### config.mk
export PLATFORM = ihp-sg13g2
export DESIGN_NAME = game_mode_fsm
export DESIGN_NICKNAME = d
export VERILOG_FILES = /design/src/rtl/snake_pkg.sv /design/src/rtl/btn_debounce.sv /design/src/rtl/game_mode_fsm.sv
export SDC_FILE = /design/constraint.sdc
export NUM_CORES = 1
export LEC_CHECK = 0
export ABC_AREA = 0
export BUFFER_PORTS_ARGS = -buffer_cell sg13g2_buf_4
export CAP_MARGIN = 5
export CORE_ASPECT_RATIO = 0.7
export CORE_MARGIN = 17
export CORE_UTILIZATION = 35
export DETAILED_ROUTE_END_ITERATION = 10
export PLACE_DENSITY = 0.61
export RECOVER_POWER = 50
export SYNTH_ARGS = -nofsm -noshare
export SYNTH_HDL_FRONTEND = slang
export SYNTH_SLANG_ARGS = --single-unit
export TNS_END_PERCENT = 10
### constraint.sdc
create_clock -name clk -period 1.9 [get_ports clk]
set_clock_uncertainty 0.1 [all_clocks]
set_input_delay 0 -clock clk [delete_from_list [all_inputs] [get_ports clk]]
set_output_delay 0 -clock clk [all_outputs]
set_load 0.03 [all_outputs]
### src/rtl/snake_pkg.sv
// rtl/snake_pkg.sv - shared mode encoding and game state type for the snake game
package snake_pkg;

  localparam logic [1:0] MODE_IDLE = 2'b00;
  localparam logic [1:0] MODE_PLAY = 2'b01;
  localparam logic [1:0] MODE_OVER = 2'b10;
  localparam logic [1:0] MODE_WIN  = 2'b11;

  typedef enum logic [2:0] {
    ST_IDLE,
    ST_PLAY,
    ST_PAUSE,
    ST_RESPAWN,
    ST_OVER,
    ST_WIN
  } game_state_t;

endpackage

### src/rtl/btn_debounce.sv
// rtl/btn_debounce.sv - button synchroniser and debouncer with a one-cycle press event
module btn_debounce #(
  parameter int DEB_CYC = 1000000
) (
  input  logic clk,
  input  logic rst_n,
  input  logic btn_raw,
  output logic btn_evt
);

  localparam int CNT_W = (DEB_CYC > 1) ? $clog2(DEB_CYC) : 1;
  localparam logic [CNT_W-1:0] CNT_LAST = CNT_W'(DEB_CYC - 1);

  logic             sync1;
  logic             sync2;
  logic             deb;
  logic [CNT_W-1:0] cnt;

  always_ff @(posedge clk or negedge rst_n) begin
    if (!rst_n) begin
      sync1   <= 1'b0;
      sync2   <= 1'b0;
      deb     <= 1'b0;
      cnt     <= '0;
      btn_evt <= 1'b0;
    end else begin
      sync1   <= btn_raw;
      sync2   <= sync1;
      btn_evt <= 1'b0;
      if (sync2 == deb) begin
        cnt <= '0;
      end else if (cnt == CNT_LAST) begin
        // Only a 0->1 toggle of the debounced level is an event
        deb     <= ~deb;
        cnt     <= '0;
        btn_evt <= ~deb;
      end else begin
        cnt <= cnt + CNT_W'(1);
      end
    end
  end

endmodule

### src/rtl/game_mode_fsm.sv
// rtl/game_mode_fsm.sv - snake game mode controller: buttons, lives, level, win/lose
module game_mode_fsm
  import snake_pkg::*;
#(
  parameter int SCORE_W     = 4,
  parameter int WIN_SCORE   = 13,
  parameter int LIVES       = 3,
  parameter int LEVEL_STEP  = 4,
  parameter int MAX_LEVEL   = 3,
  parameter int DEB_CYC     = 1000000,
  parameter int RESPAWN_CYC = 50000000
) (
  input  logic                           clk,
  input  logic                           rst_n,
  input  logic                           btn_start,
  input  logic                           btn_pause,
  input  logic                           hit,
  input  logic [SCORE_W-1:0]             score,
  output logic [1:0]                     mode,
  output logic                           paused,
  output logic [$clog2(LIVES+1)-1:0]     lives,
  output logic [$clog2(MAX_LEVEL+1)-1:0] level,
  output logic                           game_reset,
  output logic                           respawn
);

  localparam int LIVES_W = $clog2(LIVES + 1);
  localparam int LVL_W   = $clog2(MAX_LEVEL + 1);
  localparam int RESP_W  = (RESPAWN_CYC > 1) ? $clog2(RESPAWN_CYC) : 1;
  localparam logic [RESP_W-1:0] RESP_LAST = RESP_W'(RESPAWN_CYC - 1);

  logic              start_evt;
  logic              pause_evt;
  logic [SCORE_W-1:0] score_q;
  logic [LVL_W-1:0]  level_tgt;
  logic              win_hit;
  logic [RESP_W-1:0] resp_cnt;
  game_state_t       state;

  btn_debounce #(.DEB_CYC(DEB_CYC)) u_deb_start (
    .clk     (clk),
    .rst_n   (rst_n),
    .btn_raw (btn_start),
    .btn_evt (start_evt)
  );

  btn_debounce #(.DEB_CYC(DEB_CYC)) u_deb_pause (
    .clk     (clk),
    .rst_n   (rst_n),
    .btn_raw (btn_pause),
    .btn_evt (pause_evt)
  );

  generate
    if ((LEVEL_STEP & (LEVEL_STEP - 1)) == 0) begin : g_shift
      assign score_q = score >> $clog2(LEVEL_STEP);
    end else begin : g_div
      assign score_q = score / SCORE_W'(LEVEL_STEP);
    end
  endgenerate

  assign level_tgt = (32'(score_q) > MAX_LEVEL) ? LVL_W'(MAX_LEVEL) : LVL_W'(score_q);
  assign win_hit   = (32'(score) >= WIN_SCORE);

  always_ff @(posedge clk or negedge rst_n) begin
    if (!rst_n) begin
      state      <= ST_IDLE;
      mode       <= MODE_IDLE;
      paused     <= 1'b0;
      lives      <= LIVES_W'(LIVES);
      level      <= '0;
      game_reset <= 1'b0;
      respawn    <= 1'b0;
      resp_cnt   <= '0;
    end else begin
      game_reset <= 1'b0;
      respawn    <= 1'b0;
      case (state)
        ST_IDLE, ST_OVER, ST_WIN: begin
          if (start_evt) begin
            state      <= ST_PLAY;
            mode       <= MODE_PLAY;
            game_reset <= 1'b1;
            lives      <= LIVES_W'(LIVES);
            level      <= '0;
          end
        end
        ST_PLAY: begin
          // Level only ratchets upward within a game
          if (level_tgt > level) level <= level_tgt;
          if (win_hit) begin
            state <= ST_WIN;
            mode  <= MODE_WIN;
          end else if (hit) begin
            lives <= lives - LIVES_W'(1);
            if (lives == LIVES_W'(1)) begin
              state <= ST_OVER;
              mode  <= MODE_OVER;
            end else begin
              state    <= ST_RESPAWN;
              resp_cnt <= '0;
            end
          end else if (pause_evt) begin
            state  <= ST_PAUSE;
            paused <= 1'b1;
          end
        end
        ST_PAUSE: begin
          if (pause_evt || start_evt) begin
            state  <= ST_PLAY;
            paused <= 1'b0;
          end
        end
        ST_RESPAWN: begin
          if (resp_cnt == RESP_LAST) begin
            state    <= ST_PLAY;
            respawn  <= 1'b1;
            resp_cnt <= '0;
          end else begin
            resp_cnt <= resp_cnt + RESP_W'(1);
          end
        end
        default: begin
          state  <= ST_IDLE;
          mode   <= MODE_IDLE;
          paused <= 1'b0;
        end
      endcase
    end
  end

endmodule

==> impl_metrics.env, run 1 <==
export IMPL_violations="max-fanout violations"
export IMPL_min_period_over_period_pct=79.52
export IMPL_grt_max_degree=17
export IMPL_fin_crit_ns=1.511
export IMPL_drc_errors=0
export IMPL_drive_gt1_share_pct=6.306
export IMPL_ys_seq_area_share_pct=50.22
export IMPL_root_buffer="buf_8"
export IMPL_grt_setup_unrepaired="no"
export IMPL_clk_pin_slew_ns=0.03
export IMPL_drv_fanout=1
export IMPL_syn_area_per_cell_um2=16.88
export IMPL_grt_usage_pct=5.072
export IMPL_cp_required_ns=1.96
export IMPL_antenna_cells=0
export IMPL_antenna_found_initial=0
export IMPL_portBuffers=17
export IMPL_slew_headroom_pct=86.76
export IMPL_ys_ff_latch=86
export IMPL_fp_dieW_um=219.1
export IMPL_criticalPathCategory="flop to flop"
export IMPL_fp_dieH_um=163.5
export IMPL_synth_comb_area_leader="simple AND/OR/NAND/NOR gates"
export IMPL_drtAntennaViolNets=0
export IMPL_cts_setup_buffers=0
export IMPL_setup_viol=0
export IMPL_wl_metal2_um=6073
export IMPL_tightest_slew_ns=0.3319
export IMPL_total_power_mw=5.750
export IMPL_die_area_um2=35820
export IMPL_hold_slack_ns=0.09364
export IMPL_fin_ws_ns=0.3892
export IMPL_dpl_hpwl_um=9498
export IMPL_io_pins=18
export IMPL_synth_distinct_cells=35
export IMPL_row_count=33
export IMPL_wl_metal3_um=6464
export IMPL_area_delta_synth_final_pct=10.94
export IMPL_reg2reg_slack_ns=0.39
export IMPL_synthXorXnorAreaFrac_pct=6.921
export IMPL_ys_warnings_count=1
export IMPL_gp_congestion=0.4638
export IMPL_syn_nets=506
export IMPL_n_tap_cell=0
export IMPL_hold_violations=0
export IMPL_status="complete, but fails checks"
export IMPL_wire_per_inst_um=23.08
export IMPL_clkSinkCount=86
export IMPL_synth_top_area_share_pct=50.22
export IMPL_power_density_nw_per_um2=617.8
export IMPL_p_leak_nw=902.2
export IMPL_ys_flop_type="dfrbpq_1"
export IMPL_grt_pass1_vias=3774
export IMPL_cp_arrival_ns=1.57
export IMPL_vias=3645
export IMPL_ir_drop_mv=6.548
export IMPL_crit_path_end_kind="flop"
export IMPL_hold_path_class="flop to flop"
export IMPL_cts_max_path_buffers=2
export IMPL_wl_metal4_um=254
export IMPL_grt_overflow=0
export IMPL_tritoncts="done"
export IMPL_drtIter0Drc=200
export IMPL_coreArea_um2=22990
export IMPL_vias_per_cell=6.568
export IMPL_maxCapViolCount=0
export IMPL_slew_viol_final=0
export IMPL_numCtsBuffers=17
export IMPL_post_cts_resized=0
export IMPL_yosysMostFrequentCell="dfrbpq_1"
export IMPL_dp_slack_ns=0.3776
export IMPL_synth_compound_area_share_pct=8.105
export IMPL_yosys_top_cells_area="dfrbpq_1, nor2_1, nand3_1"
export IMPL_start_kind="flop"
export IMPL_crit_path_max_fanout=8
export IMPL_finalNetCount=556
export IMPL_synth_simple_area_share_pct=26.75
export IMPL_synth_cells=497
export IMPL_fin_setup_tns_ns=0
export IMPL_first_pass_iters=4
export IMPL_htree_levels=4
export IMPL_muxShareOfSynthArea_pct=1.081
export IMPL_wl_um=12810
export IMPL_worstSkewPairLatency_ns=0.30
export IMPL_max_clock_freq_mhz=661.9
export IMPL_grt_pass1_wl_um=21690
export IMPL_synth_common_cells="dfrbpq_1, nor2_1, nand3_1"
export IMPL_synth_top_cell_by_area="dfrbpq_1"
export IMPL_start_util_pct=36.49
export IMPL_syn_cell_area_um2=8390
## power by group
part | internal (mW) | switching, mW | total [mW]
combinational | 0.332 | 0.628 | 0.960
clock | 1.27 | 0.570 | 1.85
sequential | 2.79 | 0.156 | 2.94
total | 4.39 | 1.35 | 5.75
## stage by stage
step / cells / area (um2) / utilization, %
final: 555 / 9308 / 40.48
after global routing: 555 / 9308 / 40.48
after CTS: 555 / 9380 / 40.80
after detailed placement: 522 / 8479 / 36.88
after global placement: 522 / 8479 / 36.88
after floorplan: 497 / 8390 / -
## area by class of cell
cell class              instances  area, um2
fillers                      1412      13680
inverters                      25      137.9
repair buffers                 62      557.0
clock buffers                  17      749.3
multi-input cells             355       3596
clock inverters                10      54.43
flip-flops and latches         86       4213
## flip-flops by register name (all words and copies together), names as in the netlist
signal / count
resp_cnt: 26
u_deb_pause.cnt: 20
u_deb_start.cnt: 20
state: 3
level: 2
lives: 2
mode: 2
game_reset: 1
paused: 1
respawn: 1
u_deb_pause.btn_evt: 1
u_deb_pause.deb: 1
u_deb_pause.sync1: 1
u_deb_pause.sync2: 1
u_deb_start.btn_evt: 1
u_deb_start.deb: 1
u_deb_start.sync1: 1
u_deb_start.sync2: 1
## logic make-up (layout without fill, tap and decap cells)
family / after synthesis / count (layout)
compound gates: 68 / 68
mux: 5 / 5
simple gates: 242 / 242
buf+inv: 56 / 114
flops: 86 / 86
xor+xnor: 40 / 40
## per-layer routing
layer	track usage (%)	up-vias	part of all wire, %
Metal4	0.06284	3	2.0
Metal3	8.838	75	50
Metal2	11.71	1666	47
Metal1	-	1901	-
Metal5	0	-	0.16
## path summary, 6_finish.rpt
| path | cells after the start | from | endpoint |
|---|---|---|---|
| setup / recovery | 6 | resp_cnt[0] | resp_cnt[22] |
| min in group asynchronous | 2 | rst_n | u_deb_start.sync1 |
| setup reg to reg | 6 | resp_cnt[0] | resp_cnt[22] |
| hold / removal | 0 | u_deb_start.sync1 | u_deb_start.sync2 |
| hold reg to reg | 0 | u_deb_start.sync1 | u_deb_start.sync2 |
| max in group asynchronous | 4 | rst_n | resp_cnt[22] |
## worst max-delay path: stages (launching register included)
cell and delay [ns]:
dfrbpq_1 0.25, and4_1 0.27, and4_1 0.23, buf_1 0.19
and2_1 0.15, nand3_1 0.09, a22oi_1 0.10
## layout by cell type, fill, tap and decap left out, types with 12 or more instances in the layout
| master | synthesis | routed |
|---|---|---|
| nor2_1 | 67 | 67 |
| dfrbpq_1 | 86 | 86 |
| buf_1 | 9 | 48 |
| xor2_1 | 20 | 20 |
| nand4_1 | 31 | 31 |
| a22oi_1 | 12 | 12 |
| buf_16 | 2 | 16 |
| o21ai_1 | 28 | 28 |
| xnor2_1 | 20 | 20 |
| a21oi_1 | 18 | 18 |
| inv_1 | 24 | 34 |
| and2_1 | 13 | 13 |
| nand2_1 | 27 | 27 |
| nand3_1 | 41 | 41 |
## what timing repair did
action	in CTS	in global routing
endpoints found under the setup margin	0	0
hold buffers	6	0
hold endpoints to repair	19	0
(Power assumes the default switching activity.)
==> run 2: changes to the inputs <==
==> constraint.sdc (replaced) <==
create_clock -name clk -period 1.4 [get_ports clk]
set_clock_uncertainty 0.1 [all_clocks]
set_input_delay 0 -clock clk [delete_from_list [all_inputs] [get_ports clk]]
set_output_delay 0 -clock clk [all_outputs]
set_load 0.03 [all_outputs]
==> run 2 against run 1 <==
Compared with the run above:
- flip-flop and latch count is the same
- setup slack lost 0.33 ns
- critical path depth is 1 higher
- combinational power rose by 50%
- global-route usage rose by 0.11 points
- the flow still finishes with violations (max-fanout violations)
- routed wire length increased by 4.4%
- count of clock-buffer cells in the layout did not move
- largest power group unchanged
- utilization is 0.95 points higher
- via count is 4.2% higher
- critical path type unchanged
==> impl_metrics.env, run 2 (synthesis gave the netlist of run 1 again) <==
export IMPL_grt_max_degree=17
export IMPL_power_clock_fraction_pct=31.6
export IMPL_drv_fanout=1
export IMPL_min_to="u_deb_pause.sync2"
export IMPL_r2r_end="resp_cnt[21]"
export IMPL_power_density_nw_per_um2=835.1
export IMPL_clkSinkCount=86
export IMPL_root_buffer="buf_8"
export IMPL_worstSkewPairLatency_ns=0.30
export IMPL_cp_required_ns=1.47
export IMPL_violations="max-fanout violations"
export IMPL_die_area_um2=35820
export IMPL_cp_arrival_ns=1.41
export IMPL_fin_crit_ns=1.336
export IMPL_fp_dieH_um=163.5
export IMPL_status="complete, but fails checks"
export IMPL_drc_errors=0
export IMPL_grt_usage_pct=5.187
export IMPL_n_fill_cell=1397
export IMPL_power_share_combinational_pct=18.1
export IMPL_hold_path_class="flop to flop"
export IMPL_final_common_cell="dfrbpq_1"
export IMPL_start_kind="flop"
export IMPL_crit_chain="and4_1 -> and2_1 -> nand4_1 -> buf_4 -> buf_1 -> nand4_1 -> a22oi_1"
export IMPL_placed_area_um2=8651
export IMPL_max_stage_delay_ns=0.24
export IMPL_coreArea_um2=22990
export IMPL_netSwitchingFraction_pct=23.82
export IMPL_crit_top_cell="nand4_1"
export IMPL_antenna_found_initial=0
export IMPL_grt_setup_unrepaired="yes"
export IMPL_dpl_cell_count=540
export IMPL_criticalPathCategory="flop to flop"
export IMPL_setup_viol=0
export IMPL_fin_ws_ns=0.06392
export IMPL_wl_um=13380
export IMPL_ir_drop_mv=17.36
export IMPL_first_pass_iters=4
export IMPL_max_clock_freq_mhz=748.5
export IMPL_regMostFlops="resp_cnt"
export IMPL_worstSetupStartpoint="resp_cnt[13]"
export IMPL_mostFrequentLayoutCells="dfrbpq_1, nor2_1, buf_1, nand3_1, inv_1"
export IMPL_internal_power_mw=6.061
export IMPL_grt_pass1_wl_um=21940
export IMPL_hold_slack_ns=0.09114
export IMPL_dp_slack_ns=-0.004418
export IMPL_clk_pin_slew_ns=0.03
export IMPL_largest_register_ffs=26
export IMPL_stdcell_area_um2=9527
export IMPL_grt_pass1_vias=3735
export IMPL_top_regs="resp_cnt (26), u_deb_pause.cnt (20), u_deb_start.cnt (20)"
export IMPL_start_util_pct=36.49
export IMPL_slew_headroom_pct=87.85
export IMPL_total_power_mw=7.956
export IMPL_critPathSlowestCell="dfrbpq_1"
export IMPL_p_switching_mw=1.895
export IMPL_io_pins=18
export IMPL_vias=3798
export IMPL_reg2regPathDepth=7
export IMPL_drtIter0Drc=152
export IMPL_row_count=33
export IMPL_tritoncts="done"
export IMPL_drive_gt1_share_pct=10.09
export IMPL_n_tap_cell=0
export IMPL_maxCapViolCount=0
export IMPL_portBuffers=17
export IMPL_fp_dieW_um=219.1
export IMPL_crit_path_max_fanout=8
export IMPL_area_delta_synth_final_pct=13.56
export IMPL_reg2reg_slack_ns=0.06
export IMPL_hold_depth=0
export IMPL_dpl_hpwl_um=9781
export IMPL_htree_levels=4
export IMPL_fin_setup_tns_ns=0
export IMPL_layoutNonFillerInstCount=575
export IMPL_finalNetCount=576
export IMPL_tightest_slew_ns=0.3047
export IMPL_hold_violations=0
export IMPL_wire_per_inst_um=23.27
export IMPL_p_leak_nw=893.1
export IMPL_numCtsBuffers=17
export IMPL_vias_per_cell=6.605
export IMPL_crit_path_end_kind="flop"
export IMPL_min_delay_start="u_deb_pause.sync1"
export IMPL_slew_viol_final=0
export IMPL_antenna_cells=0
export IMPL_drtAntennaViolNets=0
export IMPL_grt_overflow=0
export IMPL_gp_congestion=0.4562
export IMPL_min_period_over_period_pct=95.43
export IMPL_r2r_start="resp_cnt[13]"
export IMPL_seq_power_share_pct=50.3
export IMPL_final_util_pct=41.44
export IMPL_cts_max_path_buffers=2
## run 2: cell count changes in the layout (fill, tap and decap cells not counted), moves of 3 or more
cell / before / now
and4_2: 0 / 3
buf_1: 48 / 58
and4_1: 8 / 5
dfrbpq_2: 0 / 7
buf_2: 1 / 7
dfrbpq_1: 86 / 79
buf_4: 5 / 8
## run 2: how the worst max path moves through the flow
stage | depth (start not counted) | endpoint | slack (ns)
finish | 7 | resp_cnt[21] | 0.06
detailed placement | 5 | u_deb_pause.cnt[19] | -0.004
floorplan | 8 | resp_cnt[24] | 0.06
CTS | 5 | u_deb_pause.cnt[19] | 0.006
global route | 5 | u_deb_start.cnt[15] | -0.05
global placement | 5 | u_deb_pause.cnt[19] | 0.05
## run 2: routing by layer
| metal | global-route usage, % | vias to the layer above | routed length, um |
|---|---|---|---|
| Metal5 | 0 | - | 8 |
| Metal4 | 0 | 2 | 337 |
| Metal3 | 9.286 | 89 | 6749 |
| Metal2 | 11.71 | 1766 | 6282 |
| Metal1 | - | 1941 | - |
## run 2: layout make-up
type / instances / area, um2 / area share [%]
Clock inverter: 10 / 54.43 / 0.5713
Inverter: 25 / 137.9 / 1.447
Timing Repair Buffer: 82 / 751.2 / 7.884
Clock buffer: 17 / 749.3 / 7.865
Multi-Input combinational cell: 355 / 3609 / 37.88
Sequential cell: 86 / 4226 / 44.35
## run 2: power by group through the flow
stage          clock network (mW)  logic [mW]  registers (mW)
2_1_floorplan                   0        1.02            4.01
3_3_place_gp                    0        1.44            4.01
3_5_place_dp                    0        1.46            4.03
4_1_cts                      2.56        1.48            4.00
5_1_grt                      2.65        1.60            4.04
6_report                     2.52        1.44            4.00
## run 2: critical path: cells and delay by family (launching register included)
kind / cells / cell delay, ns
simple gates: 4 / 0.58
flops: 1 / 0.24
buf+inv: 2 / 0.23
compound gates: 1 / 0.07
## run 2: what timing repair did
item | in CTS | in global routing
hold buffers | 6 | 0
setup buffers | 0 | 2
hold endpoints to repair | 27 | 0
endpoints found under the setup margin | 0 | 26
resized for setup | 0 | 15
==> run 3: changes to the inputs <==
--- a/config.mk
+++ b/config.mk
@@ -8,7 +8,6 @@
 export ABC_AREA = 0
 export BUFFER_PORTS_ARGS = -buffer_cell sg13g2_buf_4
 export CAP_MARGIN = 5
-export CORE_ASPECT_RATIO = 0.7
 export CORE_MARGIN = 17
 export CORE_UTILIZATION = 35
 export DETAILED_ROUTE_END_ITERATION = 10
==> run 3 against run 2 <==
Compared with the run above:
- cell area rose by 0.93%
- total power is 0.54% lower
- the run still ends with max-fanout violations unresolved
- flip-flop and latch count is the same
- first-iteration DRC count rose by 35%
- global-route usage decreased by 0.074 points
- setup slack improved by 0.012 ns
- largest cell class unchanged
- critical path type unchanged
- sequential power about the same
- highest routed layer is now Metal4
- die area shrank 0.47%
==> impl_metrics.env, run 3 (synthesis gave the netlist of run 1 again) <==
export IMPL_r2r_end="u_deb_pause.cnt[19]"
export IMPL_fp_dieH_um=188.8
export IMPL_hold_violations=0
export IMPL_grt_usage_pct=5.113
export IMPL_grt_pass1_wl_um=21800
export IMPL_cp_arrival_ns=1.39
export IMPL_drv_fanout=1
export IMPL_io_pins=18
export IMPL_tightest_slew_ns=0.2866
export IMPL_clkSinkCount=86
export IMPL_coreArea_um2=23300
export IMPL_maxCapViolCount=0
export IMPL_fp_dieW_um=188.8
export IMPL_cts_max_path_buffers=2
export IMPL_wl_metal4_um=210
export IMPL_violations="max-fanout violations"
export IMPL_numCtsBuffers=17
export IMPL_top_regs="resp_cnt (26), u_deb_pause.cnt (20), u_deb_start.cnt (20)"
export IMPL_vias=3721
export IMPL_grtUsagemetal4_pct=0
export IMPL_n_tap_cell=0
export IMPL_use_metal2_pct=13.30
export IMPL_area_delta_synth_final_pct=14.62
export IMPL_dpl_hpwl_um=9469
export IMPL_reg2regPathDepth=5
export IMPL_crit_top_cell="nand4_1"
export IMPL_grt_max_degree=17
export IMPL_grt_setup_unrepaired="yes"
export IMPL_critPathSlowestCell="nor4_2"
export IMPL_first_pass_iters=4
export IMPL_portBuffers=17
export IMPL_hold_depth=0
export IMPL_min_delay_start="u_deb_start.sync1"
export IMPL_slew_viol_final=0
export IMPL_r2r_start="u_deb_pause.cnt[0]"
export IMPL_setup_viol=0
export IMPL_max_stage_delay_ns=0.27
export IMPL_fin_ws_ns=0.07630
export IMPL_drtIter0Drc=205
export IMPL_antenna_cells=0
export IMPL_wl_metal2_um=7191
export IMPL_drc_errors=0
export IMPL_crit_chain="nand4_1 -> nor4_2 -> nand4_1 -> xor2_1 -> nor2_1"
export IMPL_max_clock_freq_mhz=755.5
export IMPL_crit_family="simple AND/OR/NAND/NOR gates"
export IMPL_path_buf_inv=0
export IMPL_n_fill_cell=1422
export IMPL_p_leak_nw=906.9
export IMPL_wire_per_inst_um=21.67
export IMPL_drtAntennaViolNets=0
export IMPL_hold_path_class="flop to flop"
export IMPL_multiInputGateArea_um2=3625
export IMPL_mostFrequentLayoutCells="dfrbpq_1, buf_1, nor2_1, nand3_1, inv_1"
export IMPL_min_to="u_deb_start.sync2"
export IMPL_ir_drop_mv=8.554
export IMPL_reg2reg_slack_ns=0.08
export IMPL_tritoncts="done"
export IMPL_htree_levels=4
export IMPL_slew_headroom_pct=88.57
export IMPL_wl_metal3_um=5403
export IMPL_clk_pin_slew_ns=0.03
export IMPL_final_common_cell="dfrbpq_1"
export IMPL_min_period_over_period_pct=94.55
export IMPL_die_area_um2=35650
export IMPL_row_count=40
export IMPL_finalNetCount=592
export IMPL_regMostFlops="resp_cnt"
export IMPL_dp_slack_ns=0.02797
export IMPL_status="complete, but fails checks"
export IMPL_wl_um=12810
export IMPL_start_util_pct=36.01
export IMPL_drive_gt1_share_pct=7.953
export IMPL_grt_overflow=0
export IMPL_antenna_found_initial=0
export IMPL_criticalPathCategory="flop to flop"
export IMPL_grt_pass1_vias=3707
export IMPL_busiest_layer="Metal2"
export IMPL_crit_path_max_fanout=6
export IMPL_root_buffer="buf_8"
export IMPL_largest_register_ffs=26
export IMPL_vias_per_cell=6.296
export IMPL_fin_crit_ns=1.324
export IMPL_start_kind="flop"
export IMPL_cp_required_ns=1.47
export IMPL_gp_congestion=0.4484
export IMPL_worstSkewPairLatency_ns=0.30
export IMPL_power_density_nw_per_um2=822.9
export IMPL_crit_path_end_kind="flop"
export IMPL_total_power_mw=7.913
export IMPL_grtUsagemetal3_pct=7.786
export IMPL_seq_area_um2=4217
-- run 3: cell types whose count changed in the layout (fill, tap and decap cells not counted), sizes merged --
cell	previous run	this run
buf	91	107
-- run 3: worst max-delay path by stage --
stage	start	slack, ns	end	cells after the start
floorplan	resp_cnt[0]	0.06	resp_cnt[24]	8
global placement	resp_cnt[8]	0.05	resp_cnt[23]	8
detailed placement	resp_cnt[8]	0.03	resp_cnt[23]	8
CTS	resp_cnt[8]	0.007	resp_cnt[22]	8
global route	u_deb_pause.cnt[7]	-0.05	u_deb_pause.cnt[19]	5
finish	u_deb_pause.cnt[0]	0.08	u_deb_pause.cnt[19]	5
-- run 3: timing repair --
| action | CTS | global route |
|---|---|---|
| hold buffers | 6 | 0 |
| setup buffers | 0 | 3 |
| endpoints found under the setup margin | 0 | 16 |
| endpoints found under the hold margin | 20 | 0 |
| resized for setup | 0 | 9 |
-- run 3: layer usage --
layer | up-vias | part of all wire [%]
Metal5 | - | 0
Metal1 | 1981 | -
Metal2 | 1686 | 56
Metal3 | 54 | 42
Metal4 | 0 | 1.6
-- run 3: cell type report --
type,instances,area share [%]
flip-flops and latches,86,43.85
inverters,25,1.434
repair buffers,98,8.660
clock inverters,10,0.5660
multi-input cells,355,37.70
clock buffers,17,7.792
-- run 3: per-stage QoR --
stage	TNS (ns)	hold slack (ns)	instances	util [%]	cell area [um2]
6_report	0	0.09193	591	41.28	9616
2_1_floorplan	0	-0.06777	497	-	8390
5_1_grt	-0.06426	0.09544	591	41.28	9616
3_3_place_gp	0	-0.007358	555	37.48	8731
4_1_cts	0	0.05056	588	41.35	9633
3_5_place_dp	0	-0.007510	555	37.48	8731
-- run 3: where the power goes --
group | total [mW] | internal, mW | switching, mW
logic | 1.42 | 0.521 | 0.895
clock network | 2.52 | 1.73 | 0.792
registers | 3.98 | 3.79 | 0.188
